This run uses the ASAP7 PDK with modified .lib files. The gates' delay, capacitance and power values were changed, so the results differ from those of the original ASAP7. The other PDK files (.lef, .gds, wire RC) are unchanged.

### src/rtl/lsu_bus_pkg.sv
// Shared definitions for the LSU bus: default widths, master indices and the I/O map.
package lsu_bus_pkg;

    localparam int unsigned LSU_AW = 32;
    localparam int unsigned LSU_DW = 32;

    typedef enum logic {
        M_CPU = 1'b0,
        M_DBG = 1'b1
    } mst_idx_e;

    localparam logic [31:0] ADDR_HEX0 = 32'h0000_0800;
    localparam logic [31:0] ADDR_HEX1 = 32'h0000_0810;
    localparam logic [31:0] ADDR_HEX2 = 32'h0000_0820;
    localparam logic [31:0] ADDR_HEX3 = 32'h0000_0830;
    localparam logic [31:0] ADDR_HEX4 = 32'h0000_0840;
    localparam logic [31:0] ADDR_HEX5 = 32'h0000_0850;
    localparam logic [31:0] ADDR_HEX6 = 32'h0000_0860;
    localparam logic [31:0] ADDR_HEX7 = 32'h0000_0870;
    localparam logic [31:0] ADDR_LEDR = 32'h0000_0880;
    localparam logic [31:0] ADDR_LEDG = 32'h0000_0890;
    localparam logic [31:0] ADDR_LCD  = 32'h0000_08A0;
    localparam logic [31:0] ADDR_SW   = 32'h0000_0900;

    // Seven-segment displays sit on a 16-byte stride starting at HEX0.
    function automatic logic [31:0] hex_addr(input int unsigned idx);
        return ADDR_HEX0 + 32'(idx << 4);
    endfunction

endpackage

### src/rtl/lsu_rr_arb2.sv
// Combinational two-way round-robin pick with lock retention and a forced handover
// once the locked owner has used up its hold budget.
module lsu_rr_arb2
    import lsu_bus_pkg::*;
(
    input  logic [1:0] i_req,
    input  logic [1:0] i_lock,
    input  mst_idx_e   i_last,
    input  logic       i_lock_q,
    input  mst_idx_e   i_owner,
    input  logic       i_hold_max,
    output logic [1:0] o_gnt,
    output mst_idx_e   o_idx
);

    mst_idx_e w_other;
    logic     w_owner_req;
    logic     w_owner_lock;
    logic     w_other_req;
    logic     w_locked;
    logic     w_forced;

    assign w_other      = (i_owner == M_CPU) ? M_DBG : M_CPU;
    assign w_owner_req  = (i_owner == M_DBG) ? i_req[1] : i_req[0];
    assign w_owner_lock = (i_owner == M_DBG) ? i_lock[1] : i_lock[0];
    assign w_other_req  = (i_owner == M_DBG) ? i_req[0] : i_req[1];
    assign w_locked     = i_lock_q & w_owner_req & w_owner_lock;
    assign w_forced     = w_locked & i_hold_max & w_other_req;

    always_comb begin
        o_idx = M_CPU;
        if (w_forced) begin
            o_idx = w_other;
        end else if (w_locked) begin
            o_idx = i_owner;
        end else if (i_req == 2'b11) begin
            o_idx = (i_last == M_CPU) ? M_DBG : M_CPU;
        end else if (i_req[1]) begin
            o_idx = M_DBG;
        end
    end

    always_comb begin
        o_gnt = 2'b00;
        if (|i_req) begin
            o_gnt = (o_idx == M_DBG) ? 2'b10 : 2'b01;
        end
    end

endmodule

### src/rtl/lsu_arbiter.sv
// Shares the single LSU port between the CPU data port (m0) and the debug/DMA port (m1),
// routing the one-cycle-late load data back to whichever master issued the read.
module lsu_arbiter
    import lsu_bus_pkg::*;
#(
    parameter int unsigned AW       = LSU_AW,
    parameter int unsigned DW       = LSU_DW,
    parameter int unsigned MAX_HOLD = 8
) (
    input  logic          clk_i,
    input  logic          rst_ni,
    input  logic          m0_req_i,
    input  logic          m0_lock_i,
    input  logic          m0_we_i,
    input  logic [AW-1:0] m0_addr_i,
    input  logic [DW-1:0] m0_wdata_i,
    output logic          m0_gnt_o,
    output logic          m0_rvalid_o,
    output logic [DW-1:0] m0_rdata_o,
    input  logic          m1_req_i,
    input  logic          m1_lock_i,
    input  logic          m1_we_i,
    input  logic [AW-1:0] m1_addr_i,
    input  logic [DW-1:0] m1_wdata_i,
    output logic          m1_gnt_o,
    output logic          m1_rvalid_o,
    output logic [DW-1:0] m1_rdata_o,
    output logic [AW-1:0] lsu_addr_o,
    output logic [DW-1:0] lsu_st_data_o,
    output logic          lsu_st_en_o,
    input  logic [DW-1:0] lsu_ld_data_i
);

    localparam int unsigned HW = 8;

    logic [1:0]    w_req;
    logic [1:0]    w_lock_in;
    logic [1:0]    w_gnt;
    mst_idx_e      w_idx;
    logic          w_accept;
    logic          w_hold_max;
    logic          w_sel_we;
    logic          w_sel_lock;
    logic [AW-1:0] w_sel_addr;
    logic [DW-1:0] w_sel_wdata;

    mst_idx_e      r_last, w_last_d;
    logic          r_lock, w_lock_d;
    mst_idx_e      r_owner, w_owner_d;
    logic [HW-1:0] r_hold_cnt, w_hold_d;
    logic          r_rd_pend, w_rd_pend_d;
    mst_idx_e      r_rd_id, w_rd_id_d;

    // Requests are masked in reset so no grant or LSU strobe escapes while rst_ni is low.
    assign w_req      = {m1_req_i, m0_req_i} & {2{rst_ni}};
    assign w_lock_in  = {m1_lock_i, m0_lock_i};
    assign w_hold_max = (r_hold_cnt == HW'(MAX_HOLD));

    lsu_rr_arb2 u_arb (
        .i_req      (w_req),
        .i_lock     (w_lock_in),
        .i_last     (r_last),
        .i_lock_q   (r_lock),
        .i_owner    (r_owner),
        .i_hold_max (w_hold_max),
        .o_gnt      (w_gnt),
        .o_idx      (w_idx)
    );

    assign w_accept = |w_gnt;
    assign m0_gnt_o = w_gnt[0];
    assign m1_gnt_o = w_gnt[1];

    always_comb begin
        if (w_idx == M_DBG) begin
            w_sel_we    = m1_we_i;
            w_sel_lock  = m1_lock_i;
            w_sel_addr  = m1_addr_i;
            w_sel_wdata = m1_wdata_i;
        end else begin
            w_sel_we    = m0_we_i;
            w_sel_lock  = m0_lock_i;
            w_sel_addr  = m0_addr_i;
            w_sel_wdata = m0_wdata_i;
        end
    end

    assign lsu_addr_o    = w_accept ? w_sel_addr : '0;
    assign lsu_st_data_o = w_accept ? w_sel_wdata : '0;
    assign lsu_st_en_o   = w_accept & w_sel_we;

    always_comb begin
        w_last_d    = r_last;
        w_owner_d   = r_owner;
        w_hold_d    = r_hold_cnt;
        w_lock_d    = w_accept & w_sel_lock;
        w_rd_pend_d = w_accept & ~w_sel_we;
        w_rd_id_d   = w_idx;
        if (w_accept) begin
            w_last_d  = w_idx;
            w_owner_d = w_idx;
            if (w_idx != r_last) begin
                w_hold_d = HW'(1);
            end else if (r_hold_cnt < HW'(MAX_HOLD)) begin
                w_hold_d = r_hold_cnt + HW'(1);
            end
        end else if (!r_lock) begin
            w_hold_d = '0;
        end
    end

    always_ff @(posedge clk_i or negedge rst_ni) begin
        if (!rst_ni) begin
            r_last     <= M_DBG;
            r_owner    <= M_CPU;
            r_lock     <= 1'b0;
            r_hold_cnt <= '0;
            r_rd_pend  <= 1'b0;
            r_rd_id    <= M_CPU;
        end else begin
            r_last     <= w_last_d;
            r_owner    <= w_owner_d;
            r_lock     <= w_lock_d;
            r_hold_cnt <= w_hold_d;
            r_rd_pend  <= w_rd_pend_d;
            r_rd_id    <= w_rd_id_d;
        end
    end

    assign m0_rvalid_o = r_rd_pend & (r_rd_id == M_CPU);
    assign m1_rvalid_o = r_rd_pend & (r_rd_id == M_DBG);
    assign m0_rdata_o  = m0_rvalid_o ? lsu_ld_data_i : '0;
    assign m1_rdata_o  = m1_rvalid_o ? lsu_ld_data_i : '0;

endmodule

### config.mk
export PLATFORM = asap7
export DESIGN_NAME = lsu_arbiter
export DESIGN_NICKNAME = d
export VERILOG_FILES = /design/src/rtl/lsu_bus_pkg.sv /design/src/rtl/lsu_rr_arb2.sv /design/src/rtl/lsu_arbiter.sv
export SDC_FILE = /design/constraint.sdc
export NUM_CORES = 1
export LEC_CHECK = 0
export BUFFER_PORTS_ARGS = -buffer_cell BUFx2_ASAP7_75t_R
export CAP_MARGIN = 30
export CORE_AREA = 1 1 10.2 10.4
export CORNER = WC
export DETAILED_ROUTE_END_ITERATION = 10
export DIE_AREA = 0 0 11.2 11.4
export PLACE_DENSITY = 0.89
export SLEW_MARGIN = 20
export SYNTH_ARGS = -nofsm -noshare
export SYNTH_HDL_FRONTEND = slang
export SYNTH_SLANG_ARGS = --single-unit
export WC_NLDM_LIB_FILES = /design/modified/asap7sc7p5t_AO_RVT_SS_nldm_211120.lib /design/modified/asap7sc7p5t_INVBUF_RVT_SS_nldm_220122.lib /design/modified/asap7sc7p5t_OA_RVT_SS_nldm_211120.lib /design/modified/asap7sc7p5t_SIMPLE_RVT_SS_nldm_211120.lib /design/modified/asap7sc7p5t_SEQ_RVT_SS_nldm_220123.lib
### constraint.sdc
# times in ps, capacitances in fF
create_clock -name clk_i -period 1330 [get_ports clk_i]
set_clock_uncertainty 20 [all_clocks]
set_input_delay 133 -clock clk_i [delete_from_list [all_inputs] [get_ports clk_i]]
set_output_delay 133 -clock clk_i [all_outputs]
set_load 0.5 [all_outputs]
### asap7_excerpts/config.mk
# Some lines of asap7/config.mk
# The design's config.mk overrides what is set with ?=.
export DONT_USE_CELLS          = *x1p*_ASAP7* *xp*_ASAP7*
export DONT_USE_CELLS          += SDF* ICG*
export IO_PLACER_H             ?= M4
export IO_PLACER_V             ?= M5
export PLACE_DENSITY ?= 0.60
export MIN_ROUTING_LAYER       ?= M2
export MIN_CLK_ROUTING_LAYER   ?= M4
export MAX_ROUTING_LAYER       ?= M7
### asap7_excerpts/tech.lef
# Some lines of asap7/lef/asap7_tech_1x_201209.lef
LAYER M1
  TYPE ROUTING ;
  DIRECTION VERTICAL ;
  PITCH 0.036 ;
  WIDTH 0.018 ;
END M1
LAYER M2
  TYPE ROUTING ;
  DIRECTION HORIZONTAL ;
  WIDTH 0.018 ;
  PITCH 0.045 0.036 ;
END M2
LAYER M3
  TYPE ROUTING ;
  DIRECTION VERTICAL ;
  PITCH 0.036 ;
  WIDTH 0.018 ;
END M3
LAYER M4
  TYPE ROUTING ;
  DIRECTION HORIZONTAL ;
  PITCH 0.048 ;
  WIDTH 0.024 ;
END M4
LAYER M5
  TYPE ROUTING ;
  DIRECTION VERTICAL ;
  PITCH 0.048 ;
  WIDTH 0.024 ;
END M5
LAYER M6
  TYPE ROUTING ;
  DIRECTION HORIZONTAL ;
  PITCH 0.064 ;
  WIDTH 0.032 ;
END M6
LAYER M7
  TYPE ROUTING ;
  DIRECTION VERTICAL ;
  PITCH 0.064 ;
  WIDTH 0.032 ;
  TYPE ROUTING ;
  DIRECTION VERTICAL ;
END M7
# Some lines of asap7/lef/asap7sc7p5t_28_R_1x_220121a.lef
SITE asap7sc7p5t
  CLASS CORE ;
  SIZE 0.054 BY 0.270 ;
END asap7sc7p5t
### asap7_excerpts/setRC.tcl
# Some lines of asap7/setRC.tcl
# Resistance in kohm and capacitance in fF, per um of wire. Final timing uses extracted values instead.
set_layer_rc -layer M2 -resistance 4.62311E-02 -capacitance 1.84542E-01
set_layer_rc -layer M3 -resistance 3.63251E-02 -capacitance 1.53955E-01
set_layer_rc -layer M4 -resistance 2.03083E-02 -capacitance 1.89434E-01
set_layer_rc -layer M5 -resistance 1.93005E-02 -capacitance 1.71593E-01
set_layer_rc -layer M6 -resistance 1.18619E-02 -capacitance 1.76146E-01
set_layer_rc -layer M7 -resistance 1.25311E-02 -capacitance 1.47030E-01
set_wire_rc -signal -resistance 3.23151E-02 -capacitance 1.73323E-01
set_wire_rc -clock -resistance 5.13971E-02 -capacitance 1.44549E-01
### asap7_excerpts/modified/cells.lib
/* modified .lib (not the original values) */
/* An excerpt, not the whole library; the values are the modified ones that the flow read. Cells:
   for some kinds of gate, the type with the most instances after synthesis of the first run. Some
   cells of the worst setup path after layout of the first run are included. Some of that path's
   arcs have their delay table, with only the index points near the path's slews and loads. Further
   tables are examples, with their first few index points only. Units and nominal conditions, the
   same in each file, are given once. Other cells, attributes and tables are omitted. */
/* /design/modified/asap7sc7p5t_AO_RVT_SS_nldm_211120.lib (modified) */
library (asap7sc7p5t_AO_RVT_SS_nldm_211120) {
  delay_model : table_lookup;
  capacitive_load_unit (1,ff);
  leakage_power_unit : "1pW";
  time_unit : "1ps";
  voltage_unit : "1V";
  nom_voltage : 0.63;
  lu_table_template (delay_template_7x7_x1) {
    variable_1 : input_net_transition;
    variable_2 : total_output_net_capacitance;
  }
  power_lut_template (power_template_7x7_x1) {
    variable_1 : input_transition_time;
    variable_2 : total_output_net_capacitance;
  }
  cell (AO21x1_ASAP7_75t_R) {
    area : 0.08748;
    leakage_power () {
      value : 1962.55;
    }
    pin (Y) {
      direction : output;
      function : "(A1 * A2) + (B)";
      internal_power () {
        related_pin : "B";
        when : "(!A1 * !A2)";
        rise_power (power_template_7x7_x1) {
          index_1 ("5, 10, 20");
          index_2 ("0.72, 1.44");
          values ( \
            "0.148621, 0.153497", \
            "0.144316, 0.14938", \
            "0.136401, 0.140882" \
          );
        }
      }
    }
    pin (A1) {
      direction : input;
      capacitance : 0.601972;
      rise_capacitance : 0.601972;
      fall_capacitance : 0.59326;
    }
    pin (A2) {
      direction : input;
      capacitance : 0.618055;
      rise_capacitance : 0.617776;
      fall_capacitance : 0.618055;
    }
    pin (B) {
      direction : input;
      capacitance : 0.619095;
      rise_capacitance : 0.614649;
      fall_capacitance : 0.619095;
    }
  }
  cell (AO21x2_ASAP7_75t_R) {
    area : 0.10206;
    pin (Y) {
      direction : output;
      function : "(A1 * A2) + (B)";
      timing () {
        related_pin : "A1";
        timing_sense : positive_unate;
        timing_type : combinational;
        cell_fall (delay_template_7x7_x1) {
          index_1 ("20, 40, 80");
          index_2 ("5.76, 11.52");
          values ( \
            "58.3432, 74.4267", \
            "64.9788, 81.3402", \
            "76.8107, 92.8995" \
          );
        }
      }
    }
    pin (A1) {
      direction : input;
      capacitance : 0.602495;
      rise_capacitance : 0.602495;
      fall_capacitance : 0.594388;
    }
    pin (A2) {
      direction : input;
      capacitance : 0.619733;
      rise_capacitance : 0.619733;
      fall_capacitance : 0.619611;
    }
    pin (B) {
      direction : input;
      capacitance : 0.620437;
      rise_capacitance : 0.616045;
      fall_capacitance : 0.620437;
    }
  }
  cell (AOI211x1_ASAP7_75t_R) {
    area : 0.17496;
    pin (Y) {
      direction : output;
      function : "(!A1 * !B * !C) + (!A2 * !B * !C)";
      timing () {
        related_pin : "A1";
        timing_sense : negative_unate;
        timing_type : combinational;
        cell_fall (delay_template_7x7_x1) {
          index_1 ("40, 80");
          index_2 ("1.44, 2.88");
          values ( \
            "37.891, 51.5331", \
            "47.9991, 62.6666" \
          );
        }
      }
    }
    pin (A1) {
      direction : input;
      capacitance : 0.890055;
      rise_capacitance : 0.887017;
      fall_capacitance : 0.890055;
    }
    pin (A2) {
      direction : input;
      capacitance : 0.986149;
      rise_capacitance : 0.975032;
      fall_capacitance : 0.986149;
    }
    pin (B) {
      direction : input;
      capacitance : 0.959536;
      rise_capacitance : 0.949317;
      fall_capacitance : 0.959536;
    }
    pin (C) {
      direction : input;
      capacitance : 1.05816;
      rise_capacitance : 1.05816;
      fall_capacitance : 1.05482;
    }
  }
}
/* /design/modified/asap7sc7p5t_INVBUF_RVT_SS_nldm_220122.lib (modified) */
library (asap7sc7p5t_INVBUF_RVT_SS_nldm_211120) {
  lu_table_template (delay_template_7x7_x1) {
    variable_1 : input_net_transition;
    variable_2 : total_output_net_capacitance;
  }
  cell (BUFx2_ASAP7_75t_R) {
    area : 0.0729;
    leakage_power () {
      value : 4639.31;
    }
    pin (Y) {
      direction : output;
      function : "A";
      timing () {
        related_pin : "A";
        timing_sense : positive_unate;
        timing_type : combinational;
        cell_rise (delay_template_7x7_x1) {
          index_1 ("20, 40, 80");
          index_2 ("1.44, 2.88, 5.76");
          values ( \
            "39.763, 46.7766, 59.6371", \
            "48.8137, 55.8545, 68.727", \
            "62.3684, 69.6075, 82.6486" \
          );
        }
      }
    }
    pin (A) {
      direction : input;
      capacitance : 0.420395;
      rise_capacitance : 0.420395;
      fall_capacitance : 0.420291;
    }
  }
  cell (INVx1_ASAP7_75t_R) {
    area : 0.04374;
    leakage_power () {
      value : 1131.45;
    }
    pin (Y) {
      direction : output;
      function : "!A";
    }
    pin (A) {
      direction : input;
      capacitance : 0.54404;
      rise_capacitance : 0.54404;
      fall_capacitance : 0.543425;
    }
  }
  cell (INVx4_ASAP7_75t_R) {
    area : 0.08748;
    pin (Y) {
      direction : output;
      function : "!A";
      timing () {
        related_pin : "A";
        timing_sense : negative_unate;
        timing_type : combinational;
        cell_rise (delay_template_7x7_x1) {
          index_1 ("20, 40, 80");
          index_2 ("23.04, 46.08");
          values ( \
            "64.9951, 115.671", \
            "75.1049, 126.191", \
            "96.0588, 146.568" \
          );
        }
      }
    }
    pin (A) {
      direction : input;
      capacitance : 2.04068;
      rise_capacitance : 2.04068;
      fall_capacitance : 2.03889;
    }
  }
}
/* /design/modified/asap7sc7p5t_OA_RVT_SS_nldm_211120.lib (modified) */
library (asap7sc7p5t_OA_RVT_SS_nldm_211120) {
  lu_table_template (delay_template_7x7_x1) {
    variable_1 : input_net_transition;
    variable_2 : total_output_net_capacitance;
  }
  cell (OA21x2_ASAP7_75t_R) {
    area : 0.10206;
    leakage_power () {
      value : 3893.26;
    }
    pin (Y) {
      direction : output;
      function : "(A1 * B) + (A2 * B)";
      timing () {
        related_pin : "A1";
        timing_sense : positive_unate;
        timing_type : combinational;
        cell_rise (delay_template_7x7_x1) {
          index_1 ("5, 10, 20");
          index_2 ("1.44, 2.88");
          values ( \
            "28.6874, 34.1995", \
            "30.142, 35.6617", \
            "33.4217, 38.915" \
          );
        }
      }
    }
    pin (A1) {
      direction : input;
      capacitance : 0.441184;
      rise_capacitance : 0.437165;
      fall_capacitance : 0.441184;
    }
    pin (A2) {
      direction : input;
      capacitance : 0.466915;
      rise_capacitance : 0.466915;
      fall_capacitance : 0.466245;
    }
    pin (B) {
      direction : input;
      capacitance : 0.457183;
      rise_capacitance : 0.457183;
      fall_capacitance : 0.45197;
    }
  }
}
/* /design/modified/asap7sc7p5t_SIMPLE_RVT_SS_nldm_211120.lib (modified) */
library (asap7sc7p5t_SIMPLE_RVT_SS_nldm_211120) {
  lu_table_template (delay_template_7x7_x1) {
    variable_1 : input_net_transition;
    variable_2 : total_output_net_capacitance;
  }
  power_lut_template (power_template_7x7_x1) {
    variable_1 : input_transition_time;
    variable_2 : total_output_net_capacitance;
  }
  cell (AND3x1_ASAP7_75t_R) {
    area : 0.08748;
    leakage_power () {
      value : 1914.91;
    }
    pin (Y) {
      direction : output;
      function : "(A * B * C)";
      internal_power () {
        related_pin : "C";
        rise_power (power_template_7x7_x1) {
          index_1 ("5, 10, 20");
          index_2 ("0.72, 1.44, 2.88");
          values ( \
            "0.100156, 0.103878, 0.107705", \
            "0.0977658, 0.101405, 0.105228", \
            "0.0944363, 0.0978451, 0.101586" \
          );
        }
      }
    }
    pin (A) {
      direction : input;
      capacitance : 0.460881;
      rise_capacitance : 0.459519;
      fall_capacitance : 0.460881;
    }
    pin (B) {
      direction : input;
      capacitance : 0.429352;
      rise_capacitance : 0.429352;
      fall_capacitance : 0.421667;
    }
    pin (C) {
      direction : input;
      capacitance : 0.428688;
      rise_capacitance : 0.428688;
      fall_capacitance : 0.419518;
    }
  }
  cell (AND5x2_ASAP7_75t_R) {
    area : 0.2916;
    pin (Y) {
      direction : output;
      function : "(A * B * C * D * E)";
      timing () {
        related_pin : "D";
        timing_sense : positive_unate;
        timing_type : combinational;
        cell_rise (delay_template_7x7_x1) {
          index_1 ("40, 80");
          index_2 ("5.76, 11.52");
          values ( \
            "84.6292, 106.153", \
            "91.9448, 113.484" \
          );
        }
      }
    }
    pin (A) {
      direction : input;
      capacitance : 0.781884;
      rise_capacitance : 0.779713;
      fall_capacitance : 0.781884;
    }
    pin (B) {
      direction : input;
      capacitance : 0.743487;
      rise_capacitance : 0.743487;
      fall_capacitance : 0.717551;
    }
    pin (C) {
      direction : input;
      capacitance : 0.766345;
      rise_capacitance : 0.766345;
      fall_capacitance : 0.739875;
    }
    pin (D) {
      direction : input;
      capacitance : 0.740867;
      rise_capacitance : 0.740867;
      fall_capacitance : 0.708254;
    }
    pin (E) {
      direction : input;
      capacitance : 0.729179;
      rise_capacitance : 0.729179;
      fall_capacitance : 0.697364;
    }
  }
  cell (NAND2x1_ASAP7_75t_R) {
    area : 0.08748;
    leakage_power () {
      value : 1631.84;
    }
    pin (Y) {
      direction : output;
      function : "(!A) + (!B)";
      timing () {
        related_pin : "A";
        timing_sense : negative_unate;
        timing_type : combinational;
        cell_rise (delay_template_7x7_x1) {
          index_1 ("5, 10, 20");
          index_2 ("0.72, 1.44");
          values ( \
            "15.2472, 20.0818", \
            "16.9219, 21.7981", \
            "20.5254, 25.372" \
          );
        }
      }
    }
    pin (A) {
      direction : input;
      capacitance : 1.03589;
      rise_capacitance : 1.03589;
      fall_capacitance : 0.99951;
    }
    pin (B) {
      direction : input;
      capacitance : 1.03538;
      rise_capacitance : 1.03527;
      fall_capacitance : 1.03538;
    }
  }
  cell (NOR2x1_ASAP7_75t_R) {
    area : 0.08748;
    leakage_power () {
      value : 3394.85;
    }
    pin (Y) {
      direction : output;
      function : "(!A * !B)";
      timing () {
        related_pin : "A";
        timing_sense : negative_unate;
        timing_type : combinational;
        cell_rise (delay_template_7x7_x1) {
          index_1 ("5, 10");
          index_2 ("0.72, 1.44, 2.88");
          values ( \
            "14.2236, 18.9667, 28.3494", \
            "15.8883, 20.6666, 30.0879" \
          );
        }
      }
    }
    pin (A) {
      direction : input;
      capacitance : 0.940205;
      rise_capacitance : 0.913092;
      fall_capacitance : 0.940205;
    }
    pin (B) {
      direction : input;
      capacitance : 0.955654;
      rise_capacitance : 0.955654;
      fall_capacitance : 0.953931;
    }
  }
  cell (OR3x1_ASAP7_75t_R) {
    area : 0.08748;
    leakage_power () {
      value : 1994.89;
    }
    pin (Y) {
      direction : output;
      function : "(A) + (B) + (C)";
      timing () {
        related_pin : "A";
        timing_sense : positive_unate;
        timing_type : combinational;
        cell_rise (delay_template_7x7_x1) {
          index_1 ("5, 10");
          index_2 ("0.72, 1.44");
          values ( \
            "23.486, 29.4358", \
            "25.6151, 31.5942" \
          );
        }
      }
    }
    pin (A) {
      direction : input;
      capacitance : 0.565654;
      rise_capacitance : 0.565654;
      fall_capacitance : 0.564892;
    }
    pin (B) {
      direction : input;
      capacitance : 0.52623;
      rise_capacitance : 0.519438;
      fall_capacitance : 0.52623;
    }
    pin (C) {
      direction : input;
      capacitance : 0.526767;
      rise_capacitance : 0.517565;
      fall_capacitance : 0.526767;
    }
  }
  cell (TIEHIx1_ASAP7_75t_R) {
    area : 0.04374;
    leakage_power () {
      value : 2.77616;
    }
    pin (H) {
      direction : output;
      function : "1";
    }
  }
  cell (XNOR2x2_ASAP7_75t_R) {
    area : 0.16038;
    leakage_power () {
      value : 4198.35;
    }
    pin (Y) {
      direction : output;
      function : "(A * B) + (!A * !B)";
      timing () {
        related_pin : "A";
        timing_sense : positive_unate;
        timing_type : combinational;
        when : "B";
        cell_rise (delay_template_7x7_x1) {
          index_1 ("5, 10");
          index_2 ("1.44, 2.88, 5.76");
          values ( \
            "36.093, 42.754, 54.263", \
            "37.5909, 44.2542, 55.7644" \
          );
        }
      }
    }
    pin (A) {
      direction : input;
      capacitance : 1.06459;
      rise_capacitance : 1.06362;
      fall_capacitance : 1.06459;
    }
    pin (B) {
      direction : input;
      capacitance : 1.01337;
      rise_capacitance : 1.01337;
      fall_capacitance : 0.912905;
    }
  }
}
/* /design/modified/asap7sc7p5t_SEQ_RVT_SS_nldm_220123.lib (modified) */
library (asap7sc7p5t_SEQ_RVT_SS_nldm_220123) {
  lu_table_template (delay_template_7x7) {
    variable_1 : input_net_transition;
    variable_2 : total_output_net_capacitance;
  }
  power_lut_template (passive_power_template_7x1) {
    variable_1 : input_transition_time;
  }
  cell (DFFASRHQNx1_ASAP7_75t_R) {
    area : 0.37908;
    leakage_power () {
      value : 8649.48;
    }
    pin (QN) {
      direction : output;
      function : "IQN";
      timing () {
        related_pin : "CLK";
        timing_sense : non_unate;
        timing_type : rising_edge;
        cell_fall (delay_template_7x7) {
          index_1 ("40, 80");
          index_2 ("1.44, 2.88");
          values ( \
            "97.0273, 110.53", \
            "107.527, 121.03" \
          );
        }
      }
    }
    pin (CLK) {
      direction : input;
      capacitance : 0.368885;
      rise_capacitance : 0.368885;
      fall_capacitance : 0.368387;
      internal_power () {
        when : "(!D * !RESETN * !SETN * !QN)";
        rise_power (passive_power_template_7x1) {
          index_1 ("5, 10");
          values ( \
            "0.233495, 0.231766" \
          );
        }
      }
    }
    pin (D) {
      direction : input;
      capacitance : 0.448639;
      rise_capacitance : 0.448639;
      fall_capacitance : 0.443439;
    }
    pin (RESETN) {
      direction : input;
      capacitance : 0.598421;
      rise_capacitance : 0.598421;
      fall_capacitance : 0.595906;
    }
    pin (SETN) {
      direction : input;
      capacitance : 0.872448;
      rise_capacitance : 0.872448;
      fall_capacitance : 0.872015;
    }
    ff (IQN,IQNN) {
      clear : "!SETN";
      clocked_on : "CLK";
      next_state : "!D";
      preset : "!RESETN";
    }
  }
}
(results with the modified .lib)
* Yosys cells after proc, flatten, opt, wreduce, memory -nomap -nowiden *
Cells that the tools add are included.

word-level totals
  register bits = 13
  input bits = 168

cells by class
  $add $sub $neg = 1
  $lt $le $gt $ge = 1
  equality and inequality tests = 5
  muxes and demuxes = 23
  bitwise gates (word level) = 12
  reductions and logical operators = 3

operators by type and width
  operator                                                     count
  2-to-1 mux 32 bit                                            6
  2-to-1 mux 8 bit                                             4
  2-to-1 mux 1 bit                                             11
  bitwise AND 1 bit                                            9
  adder 8 x 1 -> 8 bit (second input constant)                 1
  == test 8 x 4 -> 1 bit (second input constant)               1
  less-than comparator 8 x 4 -> 1 bit (second input constant)  1
  2-to-1 mux 2 bit                                             2
  OR reduction 2 bit                                           2
  != test 3 x 1 -> 1 bit (second input constant)               1
  bitwise AND 2 bit                                            1
  == test 2 bit (second input constant)                        1
  != test 2 bit (second input constant)                        1
  NOT 1 bit                                                    2
  AND reduction 2 bit                                          1
  != test 1 bit                                                1

* Depth between registers and ports, before layout *
Gate-level depths: netlist of the first run.

  word-level depth = 12
  gate-level depth with buffers = 9

* Modules after synthesis *
Synthesis of the first run repeated with hierarchy kept, for this count alone.

unflattened totals
  cell total of the unflattened synthesis = 367
  area, all modules = 35.692 µm²

by module, submodules not included
  module       instances  cells each  area an instance (µm²)  seq. area each (µm²)
  lsu_arbiter  1          354         34.525                  4.928
  lsu_rr_arb2  1          13          1.166                   0.000

* Worst setup path after synthesis of the first run *
OpenSTA, ideal clock, no wires.

  kind = input to output
  start point = input rst_ni
  end point = output lsu_st_data_o[10]
  arrival = 495.3 ps
  data required time = 1177.0 ps
  path slack = 681.7 ps
  stages on the path = 8
  cells stage by stage = BUFx2 -> AND3x1 -> AOI211x1 -> AO21x2 -> BUFx6f -> BUFx4f -> AND3x1 -> AO21x1

between the ends
  longest elaborated chain between the ends = 11

ends and longest elaborated chain
  item                             line               RTL
  from (decl)                      lsu_arbiter.sv:11  input logic rst_ni,
  bitwise AND 2 bit (*)            lsu_arbiter.sv:55  assign w_req = {m1_req_i, m0_req_i} & {2{rst_ni}};
  2-to-1 mux 1 bit                 lsu_rr_arb2.sv:24  assign w_owner_req = (i_owner == M_DBG) ? i_req[1] : i_req[0];
  bitwise AND 1 bit (2 in series)  lsu_rr_arb2.sv:27  assign w_locked = i_lock_q & w_owner_req & w_owner_lock;
  bitwise AND 1 bit (2 in series)  lsu_rr_arb2.sv:28  assign w_forced = w_locked & i_hold_max & w_other_req;
  2-to-1 mux 1 bit                 lsu_rr_arb2.sv:32  if (w_forced) begin
  2-to-1 mux 2 bit                 lsu_rr_arb2.sv:46  o_gnt = (o_idx == M_DBG) ? 2'b10 : 2'b01;
  2-to-1 mux 2 bit                 lsu_rr_arb2.sv:45  if (|i_req) begin
  OR reduction 2 bit               lsu_arbiter.sv:70  assign w_accept = |w_gnt;
  2-to-1 mux 32 bit (*)            lsu_arbiter.sv:89  assign lsu_st_data_o = w_accept ? w_sel_wdata : '0;
  to (decl)                        lsu_arbiter.sv:29  output logic [DW-1:0] lsu_st_data_o,

Every way passes the cells marked *; elsewhere a longest branch is shown, timed or not.

* Worst setup path in the final report of the first run *
  start point = register r_hold_cnt[3]
  end point = output lsu_st_data_o[21]

between the ends
  longest elaborated chain between the ends = 8

ends and longest elaborated chain
  item                                 line                RTL
  from (decl)                          lsu_arbiter.sv:50   logic [HW-1:0] r_hold_cnt, w_hold_d;
  from (signal assigned)               lsu_arbiter.sv:124  r_hold_cnt <= w_hold_d;
  == test 8 x 4 -> 1 bit (*)           lsu_arbiter.sv:57   assign w_hold_max = (r_hold_cnt == HW'(MAX_HOLD));
  bitwise AND 1 bit (*) (2 in series)  lsu_rr_arb2.sv:28
  2-to-1 mux 1 bit (*)                 lsu_rr_arb2.sv:32
  2-to-1 mux 2 bit                     lsu_rr_arb2.sv:46
  2-to-1 mux 2 bit                     lsu_rr_arb2.sv:45
  OR reduction 2 bit                   lsu_arbiter.sv:70
  2-to-1 mux 32 bit (*)                lsu_arbiter.sv:89

Marked as above.

* Use of the excerpt's cells after synthesis of the first run *
cells by type
  cell              count  area of all instances (µm²)
  AND3x1            100    8.748
  AO21x1            70     6.124
  BUFx2             31     2.260
  DFFASRHQNx1       13     4.928
  INVx1             7      0.306
  OR3x1             6      0.525
  OA21x2            5      0.510
  NOR2x1            5      0.437
  XNOR2x2           3      0.481
  NAND2x1           3      0.262
  AND5x2            1      0.292
  AOI211x1          1      0.175
  AO21x2            1      0.102
  INVx4             1      0.087
  TIEHIx1           1      0.044
  other types (14)  62     6.692
  all cells         310    31.974

* Cell delays on the worst setup path of the routed design of the first run *
Loads are pin plus wire capacitance. Wire resistance can move a delay away from a plain table lookup.

launch
  kind = register to output
  launch clock arrival = 81.0 ps

arc by arc
  cell         timing arc  edge in and out  input wire delay (ps)  slew at the input (ps)  output load (fF)  cell delay (ps)  arrival at the output (ps)
  DFFASRHQNx1  CLK -> QN   rise -> fall     0.0                    45.2                    2.26              106.0            186.9
  INVx1        A -> Y      fall -> rise     0.2                    51.8                    3.14              58.1             245.3
  AND5x2       D -> Y      rise -> rise     0.2                    77.4                    4.48              86.3             331.8
  AOI211x1     A1 -> Y     rise -> fall     1.0                    50.1                    1.79              43.8             376.5
  AO21x2       A1 -> Y     fall -> fall     0.1                    56.3                    9.75              80.1             456.7
  INVx4        A -> Y      fall -> rise     2.0                    66.5                    23.45             86.9             545.6
  BUFx3        A -> Y      rise -> rise     7.1                    137.3                   29.75             150.6            703.2
  AO21x1       A2 -> Y     rise -> rise     10.4                   210.8                   0.74              61.3             775.0
  BUFx2        A -> Y      rise -> rise     0.1                    24.0                    0.64              37.7             812.7

at the end point
  arrival = 812.8 ps
  data required time = 1177.0 ps
  path slack = 364.2 ps

(results with the modified .lib)
==> results of run 1 <==
==> kinds of logic (layout without fill, tap and decap cells) <==
| logic type | after synthesis | in the layout |
|---|---|---|
| AO/OA/AOI/OAI | 89 | 89 |
| XOR/XNOR | 3 | 3 |
| buffers and inverters | 44 | 319 |
| flip-flops | 13 | 13 |
| other | 1 | 13 |
| AND/OR/NAND/NOR | 160 | 160 |
==> power groups by stage <==
stage | Clock (uW) | Sequential (uW) | Combinational, uW
after global routing | 6.61 | 8.97 | 45.7
after global placement | 0 | 9.09 | 43.5
after CTS | 6.30 | 8.91 | 44.0
after detailed placement | 0 | 9.13 | 43.9
after floorplan | 0 | 8.58 | 25.4
final | 6.24 | 8.90 | 44.0
==> worst register-to-register path, stage by stage (launching register included) <==
cell         delay [ps]
DFFASRHQNx1         106
INVx1                58
AND5x2               87
AOI211x1             45
AO21x2               80
INVx4                89
BUFx3               158
XNOR2x2             102
OAI22x1              21
==> registers in the layout, indices dropped and copies added, names as in the netlist <==
register / flops
r_last: 1
r_rd_id: 1
r_owner: 1
r_hold_cnt: 8
r_rd_pend: 1
r_lock: 1
==> path summary, 6_finish.rpt <==
path	endpoint	slack [ps]	cells after the start
max	lsu_st_data_o[21]	364	8
min	r_rd_id	56	1
max reg2reg	r_hold_cnt[2]	535	8
min reg2reg	r_hold_cnt[7]	64	1
max in group asynchronous	r_last	1155	1
min in group clk_i	r_hold_cnt[7]	64	1
==> cells in the mapped netlist <==
cell	number	area, um^2
OAI21x1	3	0.3499
OR3x1	6	0.5249
NOR2x1	5	0.4374
OA31x2	1	0.2187
XNOR2x2	3	0.4811
OA21x2	5	0.5103
AOI211x1	1	0.1750
BUFx2	31	2.260
INVx4	1	0.08748
OA22x2	1	0.1458
AND4x1	4	0.4082
NAND2x1	3	0.2624
AO21x1	70	6.124
NOR3x1	1	0.1604
OAI22x1	2	0.2916
AO211x2	2	0.4666
AOI21x1	2	0.2333
BUFx3	1	0.08748
AND5x2	1	0.2916
AO21x2	1	0.1021
AND2x2	39	3.412
AO31x2	1	0.2333
BUFx6f	2	0.2916
DFFASRHQNx1	13	4.928
BUFx4f	2	0.2333
TIEHIx1	1	0.04374
INVx1	7	0.3062
NAND3x1	1	0.1604
AND3x1	100	8.748
==> metrics by stage <==
stage | setup slack [ps] | instances
floorplan | 681.7 | 322
global placement | 424.6 | 659
detailed placement | 405.8 | 659
CTS | 374.8 | 663
global route | 333.0 | 665
finish | 364.2 | 665
==> final cells by class <==
class / instances / area share
tie: 13 / 0.01044
timing repair buffer: 307 / 0.4140
tap: 68 / 0.03642
clock buffer: 4 / 0.005356
multi-input combinational: 252 / 0.4360
sequential: 13 / 0.09052
inverter: 8 / 0.007231
==> layout by cell type (no fill, tap or decap), types with 4 or more instances in the layout <==
cell type	count
AND4x1	4
NOR2x1	5
AND2x2	39
TIEHIx1	13
OR3x1	6
AO21x1	70
DFFASRHQNx1	13
OA21x2	5
AND3x1	100
BUFx2	304
BUFx3	5
INVx1	7
==> metal layers <==
metal	vias up	track usage	wire, um
M7	-	0	0
M1	1661	-	-
M6	0	0	0
M2	2015	0.2124	377
M3	416	0.2268	581
M4	179	0.09908	241
M5	0	0.06943	142
==> qor.txt, run 1 <==
Main combinational cell family by area after synthesis - simple AND/OR/NAND/NOR gates
P_sw - 17.31 uW
Die Width - 11.20 um
Combinational Power Share - 0.744
Power Internal - 40.38 uW
R2R Path Start - r_hold_cnt[3]
DRT iter0 DRCs - 118
Leakage - 1.484 uW
Clk root buf - BUFx2
H-tree Lvls - 1
Hold_buf cts - 0
Vias in the first global route - 4118
Slowest cell on the critical path - BUFx3
Placer Congestion - 0.6261
Post-route ant nets - 0
Global Route Usage Sum - 0.1224
Worst rel slew slack - 0.3410
# nets final - 766
Quantity of gates resized following cts - 0
Total of max-cap violations - 0
Sw Ratio - 0.2925
Adder-cell share of the synthesized area - 0
Core box area - 83.78 um^2
Sum Neg Setup Slack - 0 ps
Final Max Tran Viols - 0
Clock network power share - 0.105
I/O Buffers - 300
GRT overflow - 0
RSZ-0062 raised after global routing - no
Share of layout cells above drive strength 1 - 0.6131
Post-synthesis simple-gate area fraction - 0.4505
Register area share after synthesis - 0.1541
CP arrival - 813 ps
Pwr Total - 59.17 uW
Hold Vio Cnt, Final - 0
VDD IR-drop max - 0.0003748 V
CTS Sinks - 13
Clock buffer depth - 2
CTS tree - done
Syn-to-layout area delta - 70.27%
Startpoint Class - register
Num rows - 34
Max Freq - 1.035 GHz
Compound-Gate Fraction of Synth Area - 0.2768
Post-CTS Setup Bufs - 0
Power density over the cells - 1087 nW/um^2
Register area - 4.928 um^2
Initial core utilization - 0.3817
Clock Latency Late Sink - 81 ps
Area post-placement - 53.92 um^2
Cell Chain, Critical Path - INVx1 -> AND5x2 -> AOI211x1 -> AO21x2 -> INVx4 -> BUFx3 -> AO21x1 -> BUFx2
Via count - 4271
Routed WL - 1.343 mm
Buf/Inv on CP - 4
Vias per Instance - 6.423
I/O pin count - 301
Post-layout util - 0.6498
Design area - 54.44 um^2
Sequential power share - 0.150
Routed WL per cell - 2.020 um
Worst Tran Pin Value - 210.9 ps
Post-DP HPWL - 1.174 mm
XOR/XNOR Fraction of Synth Area - 0.01505
Worst Path Required - 1177 ps
Post-Syn Instances - 310
Crit. Startpoint - r_hold_cnt[3]
Period minus WS final - 965.8 ps
DIE AREA - 127.7 um^2
CTS Buf Count - 3
Worst path max stage delay - 151 ps
First-pass GRT wire length - 2.054 mm
Die height - 11.40 um
Antenna diodes - 0
Clk pin slew, worst setup/hold paths - 45 ps
CP Capture Type - output port
Yosys reg bits - 13
Mean Syn Cell Area - 0.1031 um^2
Multi-input gate area - 23.74 um^2
Post-synth design cell area - 31.97 um^2
Setup violations, final - 0
HP Class - in -> async
Largest net degree at the start of global routing - 56
Worst setup path class - reg -> out
Yosys cell types - 29
Final critical-path share of the clock period - 0.7262
Top Family by Delay on Critical Path - buffers and inverters
Yosys warning total - 1
Initial DRT Pass Iterations - 3
Worst-path maximum fanout - 40
Filler Cell Count - 477
Status - finished, final reports clean
DRC violations left - 0
Final hold slack - 55.71 ps
Power figures use the tool's default switching activity.
==> run 2, diff against run 1 <==
CORE_AREA = 1 1 10.6 10.8   (was 1 1 10.2 10.4)
DIE_AREA = 0 0 11.6 11.8   (was 0 0 11.2 11.4)
PLACE_DENSITY = 0.83   (was 0.89)
clock period = 990 ps   (was 1330 ps; I/O delays follow)
(results with the modified .lib)
==> run 2 against run 1 <==
  * Clock-buffer cell count unchanged
  * Non-clock buffer count rose by 2
  * Die area up 7.2%
  * Global-route usage down 0.95 points
  * Register-to-register slack got worse by 180 ps
  * Sequential share of layout area decreased by 0.12 points
  * Hold slack worse by 37 ps
  * Via count up 2.6%
  * Highest routed layer unchanged
==> qor.txt, run 2 (synthesis gave the netlist of run 1 again) <==
Quantity of gates resized following cts - 0 (unchanged)
Post-CTS Setup Bufs - 0 (unchanged)
DRT iter0 DRCs - 97 (-18%)
I/O Buffers - 300 (unchanged)
Setup violations, final - 0 (unchanged)
Vias per Instance - 6.532 (+1.7%)
VDD IR-drop max - 0.0005393 V (+44%)
Num rows - 36 (+5.9%)
Via count - 4383 (+2.6%)
Final Max Tran Viols - 0 (unchanged)
H-tree Lvls - 1 (unchanged)
Post-route ant nets - 0 (unchanged)
Clock buffer depth - 2 (unchanged)
Worst Tran Pin Value - 239.3 ps (+28.38 ps)
CTS tree - done
Routed WL - 1.332 mm (-0.82%)
Worst Path Required - 871 ps (-306 ps)
Sw Ratio - 0.2903 (-0.002198)
Share of layout cells above drive strength 1 - 0.6144 (+0.001292)
Hold Vio Cnt, Final - 0 (unchanged)
First-pass GRT wire length - 2.054 mm (unchanged)
Clk root buf - BUFx2
Period minus WS final - 827.9 ps
WL M4 - 239 um (-0.83%)
Combinational Power Share - 0.750 (+0.006)
CP Capture Type - output port
Worst rel slew slack - 0.2523 (-0.08870)
Hold_buf cts - 0 (unchanged)
Clock Latency Late Sink - 81 ps (about the same)
Most frequent cells in the layout - BUFx2, AND3x1, AO21x1, AND2x2
Placer Congestion - 0.6481 (+3.5%)
Global Route Usage Sum - 0.1129 (-0.009514)
Syn-to-layout area delta - 72.59%
CTS Buf Count - 3 (unchanged)
Sum of routed wire segments on M2 - 368 um (-2.4%)
RSZ-0062 raised after global routing - no
Power Internal - 55.55 uW (+38%)
Clock network power share - 0.102 (-0.003)
Design area - 55.19 um^2 (+1.4%)
Clk pin slew, worst setup/hold paths - 43 ps (-2 ps)
Final WS setup - 162.1 ps (-202.1 ps)
DP Worst Slack - 226.8 ps (-179.0 ps)
Biggest register - r_hold_cnt
Vias in the first global route - 4370 (+6.1%)
Total of max-cap violations - 0 (unchanged)
Status - finished, final reports clean
Initial DRT Pass Iterations - 4 (+1)
Post-DP HPWL - 1.153 mm (-1.8%)
R2R Setup Slk - 356 ps (-179 ps)
M3 wire len - 551 um (-5.2%)
# nets final - 768 (+0.26%)
Area post-placement - 54.88 um^2 (+1.8%)
Commonest non-fill, non-tap cell in the layout - BUFx2
Max reg flops - 8 (unchanged)
Power density over the cells - 1458 nW/um^2 (+34%)
Worst-path maximum fanout - 68 (+70%)
HP Class - in -> async
Core box area - 92.90 um^2 (+11%)
Routed WL per cell - 1.985 um (-1.7%)
CP arrival - 709 ps (-104 ps)
Sequential power share - 0.148 (-0.002)
Die height - 11.80 um (+3.5%)
Die Width - 11.60 um (+3.6%)
Post-layout util - 0.5940 (-0.05584)
Antenna diodes - 0 (unchanged)
CTS Sinks - 13 (unchanged)
Startpoint Class - register
Final hold slack - 18.90 ps (-36.81 ps)
I/O pin count - 301 (unchanged)
Max Freq - 1.208 GHz
DRC violations left - 0 (unchanged)
Initial core utilization - 0.3442 (-0.03749)
Largest net degree at the start of global routing - 69 (+23%)
Worst setup path class - reg -> out
GRT overflow - 0 (unchanged)
Sum Neg Setup Slack - 0 ps (unchanged)
Leakage - 1.538 uW (+3.6%)
P_sw - 23.36 uW (+35%)
Final critical-path share of the clock period - 0.8363
DIE AREA - 136.9 um^2 (+7.2%)
[run 2: cell count changes in the layout (fill, tap and decap cells not counted), sizes merged]
cell  change
BUF       +2
[run 2: stage by stage]
step	instances	power, uW
after floorplan	322	45.38
after global placement	663	70.55
after detailed placement	667	72.47
after CTS	671	80.67
after global routing	671	83.62
final	671	80.45
[run 2: metal layers]
metal / part of all wire / GRT usage
M7: 0 / 0
M6: 0 / 0
M5: 0.13 / 0.06589
M4: 0.18 / 0.08607
M3: 0.41 / 0.2060
M2: 0.28 / 0.2045
[run 2: power groups by stage]
stage / Combinational [uW] / Sequential [uW] / Clock, uW
detailed placement: 60.3 / 12.2 / 0
global placement: 58.4 / 12.1 / 0
floorplan: 33.9 / 11.5 / 0
finish: 60.3 / 11.9 / 8.24
CTS: 60.5 / 11.9 / 8.32
global route: 62.7 / 12.0 / 8.91
[run 2: final timing paths]
check / from / end / depth (start not counted)
hold / removal: rst_ni / r_hold_cnt[4] / 1
min in group clk_i: m1_lock_i / r_lock / 2
hold reg to reg: r_hold_cnt[4] / r_hold_cnt[4] / 1
setup / recovery: r_hold_cnt[3] / lsu_st_en_o / 8
max in group asynchronous: rst_ni / r_last / 1
setup reg to reg: r_hold_cnt[3] / r_hold_cnt[3] / 7
[run 2: worst max-delay path: stages (launching register included)]
cell and delay [ps]:
DFFASRHQNx1 104, INVx1 60, AND5x2 87, AOI211x1 45, AO21x2 60, BUFx4 119
AND2x2 69, OA21x2 36, BUFx2 38
[run 2: layout make-up]
class | instances | area (um^2)
Tap cell | 72 | 2.100
Tie cell | 13 | 0.5686
Sequential cell | 13 | 4.928
Inverter | 8 | 0.3937
Multi-Input combinational cell | 252 | 23.74
Fill cell | 557 | 37.72
Timing Repair Buffer | 309 | 23.17
Clock buffer | 4 | 0.2916
==> run 3, diff against run 2 <==
CORE_AREA = 1 1 11 11.2   (was 1 1 10.6 10.8)
DIE_AREA = 0 0 12 12.2   (was 0 0 11.6 11.8)
PLACE_DENSITY = 0.8   (was 0.83)
clock period = 751 ps   (was 990 ps; I/O delays follow)
(results with the modified .lib)
==> run 3 against run 2 <==
  * Worst setup slack worse by 160 ps
  * Non-clock buffer count up 3
  * Design area up 0.74%
  * The flow now finishes with violations (setup timing)
  * Sequential power up 32%
  * Critical path type unchanged
==> qor.txt, run 3 (synthesis gave the netlist of run 1 again) <==
Worst Path Required - 656 ps (-215 ps)
Initial core utilization - 0.3221 (-0.02204)
# nets final - 771 (+0.39%)
Biggest register - r_hold_cnt
Crit. Startpoint - r_hold_cnt[5]
Placer Congestion - 0.6218 (-4.1%)
Power density over the cells - 1903 nW/um^2 (+31%)
Syn-to-layout area delta - 73.87%
Slowest cell on the critical path - DFFASRHQNx1
Leakage - 1.554 uW (+1.0%)
Final WS setup - -0.9492 ps (-163.0 ps)
Final Max Tran Viols - 0 (unchanged)
Worst Tran Pin Value - 134.4 ps (-104.9 ps)
Max Freq - 1.330 GHz
Post-CTS Setup Bufs - 0 (unchanged)
Post-DP HPWL - 1.163 mm (+0.86%)
I/O pin count - 301 (unchanged)
DIE AREA - 146.4 um^2 (+7.0%)
Worst rel slew slack - 0.5801 (+0.3279)
Routed WL per cell - 2.009 um (+1.2%)
VDD IR-drop max - 0.0009968 V (+85%)
M3 wire len - 560 um (+1.6%)
Clk root buf - BUFx2
R2R Setup Slk - 124 ps (-232 ps)
Worst setup path class - reg -> out
Sum of routed wire segments on M2 - 435 um (+18%)
Failing checks - setup timing
CP Capture Type - output port
Setup violations, final - 1 (+1)
Hold Vio Cnt, Final - 0 (unchanged)
RSZ-0062 raised after global routing - no
DP Worst Slack - 101.5 ps (-125.3 ps)
Commonest non-fill, non-tap cell in the layout - BUFx2
WL M4 - 245 um (+2.5%)
Combinational Power Share - 0.754 (+0.004)
Clock buffer depth - 2 (unchanged)
Post-layout util - 0.5601 (-0.03393)
Max reg flops - 8 (unchanged)
Die height - 12.20 um (+3.4%)
Buf/Inv on CP - 2 (-1)
Cell Chain, Critical Path - AND4x1 -> AND5x2 -> AOI211x1 -> AO21x2 -> BUFx10 -> AND2x2 -> OA21x2 -> BUFx2
Startpoint Class - register
Clock Latency Late Sink - 82 ps (about the same)
GRT overflow - 0 (unchanged)
CP arrival - 657 ps (-52 ps)
Via count - 4359 (-0.55%)
Power Internal - 72.64 uW (+31%)
First-pass GRT wire length - 2.063 mm (+0.44%)
Sw Ratio - 0.2986 (+0.008331)
DRT iter0 DRCs - 57 (-41%)
DRC violations left - 0 (unchanged)
Largest net degree at the start of global routing - 69 (unchanged)
Sequential power share - 0.149 (about the same)
Worst path max stage delay - 95 ps (-24 ps)
Routed WL - 1.358 mm (+2.0%)
H-tree Lvls - 1 (unchanged)
Share of layout cells above drive strength 1 - 0.6179 (+0.003583)
Worst-path maximum fanout - 68 (unchanged)
Status - finished, violations left
Clk pin slew, worst setup/hold paths - 49 ps (+6 ps)
Period minus WS final - 751.9 ps
Vias per Instance - 6.448 (-1.3%)
Antenna diodes - 0 (unchanged)
Multi-input gate area - 23.74 um^2 (unchanged)
Stages on worst setup path - 8 (unchanged)
Top Family by Delay on Critical Path - simple AND/OR/NAND/NOR gates
Total of max-cap violations - 0 (unchanged)
I/O Buffers - 300 (unchanged)
FF-to-FF End - r_hold_cnt[1]
CTS Sinks - 13 (unchanged)
HP Class - in -> reg
Crit path to - lsu_st_en_o
Final critical-path share of the clock period - 1.001
Post-route ant nets - 0 (unchanged)
P_sw - 31.59 uW (+35%)
Core box area - 99.26 um^2 (+6.8%)
Initial DRT Pass Iterations - 4 (unchanged)
Global Route Usage Sum - 0.1052 (-0.007747)
Die Width - 12 um (+3.4%)
Filler Cell Count - 561 (+0.72%)
Register area - 4.928 um^2 (unchanged)
Clock network power share - 0.098 (-0.004)
Most frequent cells in the layout - BUFx2, AND3x1, AO21x1, AND2x2
CTS tree - done
Worst r2r path cells - 8 (+1)
CTS Buf Count - 3 (unchanged)
R2R Path Start - r_hold_cnt[5]
Vias in the first global route - 4164 (-4.7%)
Num rows - 37 (+2.8%)
-- run 3: layer usage --
layer  track usage  up-vias  share of wire
M7               0        -              0
M6               0        0              0
M5         0.05424        0          0.085
M4         0.08046      139           0.18
M3          0.1870      446           0.41
M2          0.2013     2103           0.32
M1               -     1671              -
-- run 3: stage by stage --
stage / setup TNS (ps) / instance area [um^2] / std cells / hold slack (ps) / total power (uW)
floorplan: 0 / 32.50 / 322 / 14.40 / 59.62
global placement: 0 / 54.62 / 669 / 61.28 / 93.54
detailed placement: 0 / 54.88 / 671 / 60.92 / 94.38
CTS: 0 / 55.23 / 676 / 11.90 / 104.6
global route: 0 / 55.59 / 676 / 8.988 / 109.6
finish: -0.9492 / 55.59 / 676 / 10.82 / 105.8
-- run 3: timing repair --
action | in CTS | in global routing
hold buffers | 1 | 0
endpoints found under the hold margin | 7 | 0
gates resized for setup | 0 | 7
endpoints found under the setup margin | 0 | 65
-- run 3: power groups by stage --
stage | clock (uW) | sequential [uW] | combinational [uW]
after floorplan | 0 | 15.2 | 44.5
after global placement | 0 | 16.0 | 77.5
after detailed placement | 0 | 16.1 | 78.3
after CTS | 10.3 | 15.7 | 78.6
after global routing | 10.9 | 15.9 | 82.8
final | 10.3 | 15.7 | 79.7
-- run 3: how the worst min path moves through the flow --
stage,from,end,slack [ps],cells past startpoint
floorplan,rst_ni,r_last,14,0
global placement,r_hold_cnt[6],r_hold_cnt[6],61,1
detailed placement,r_hold_cnt[6],r_hold_cnt[6],61,1
CTS,m1_lock_i,r_lock,12,2
global route,m1_lock_i,r_lock,9,2
finish,m1_lock_i,r_lock,11,2
-- run 3: layout make-up --
cell class	instances	area share
Multi-Input combinational cell	252	0.4270
Timing Repair Buffer	312	0.4230
Sequential cell	13	0.08864
Tap cell	74	0.03881
Tie cell	13	0.01023
Inverter	8	0.007343
Clock buffer	3	0.003934
Clock inverter	1	0.001049
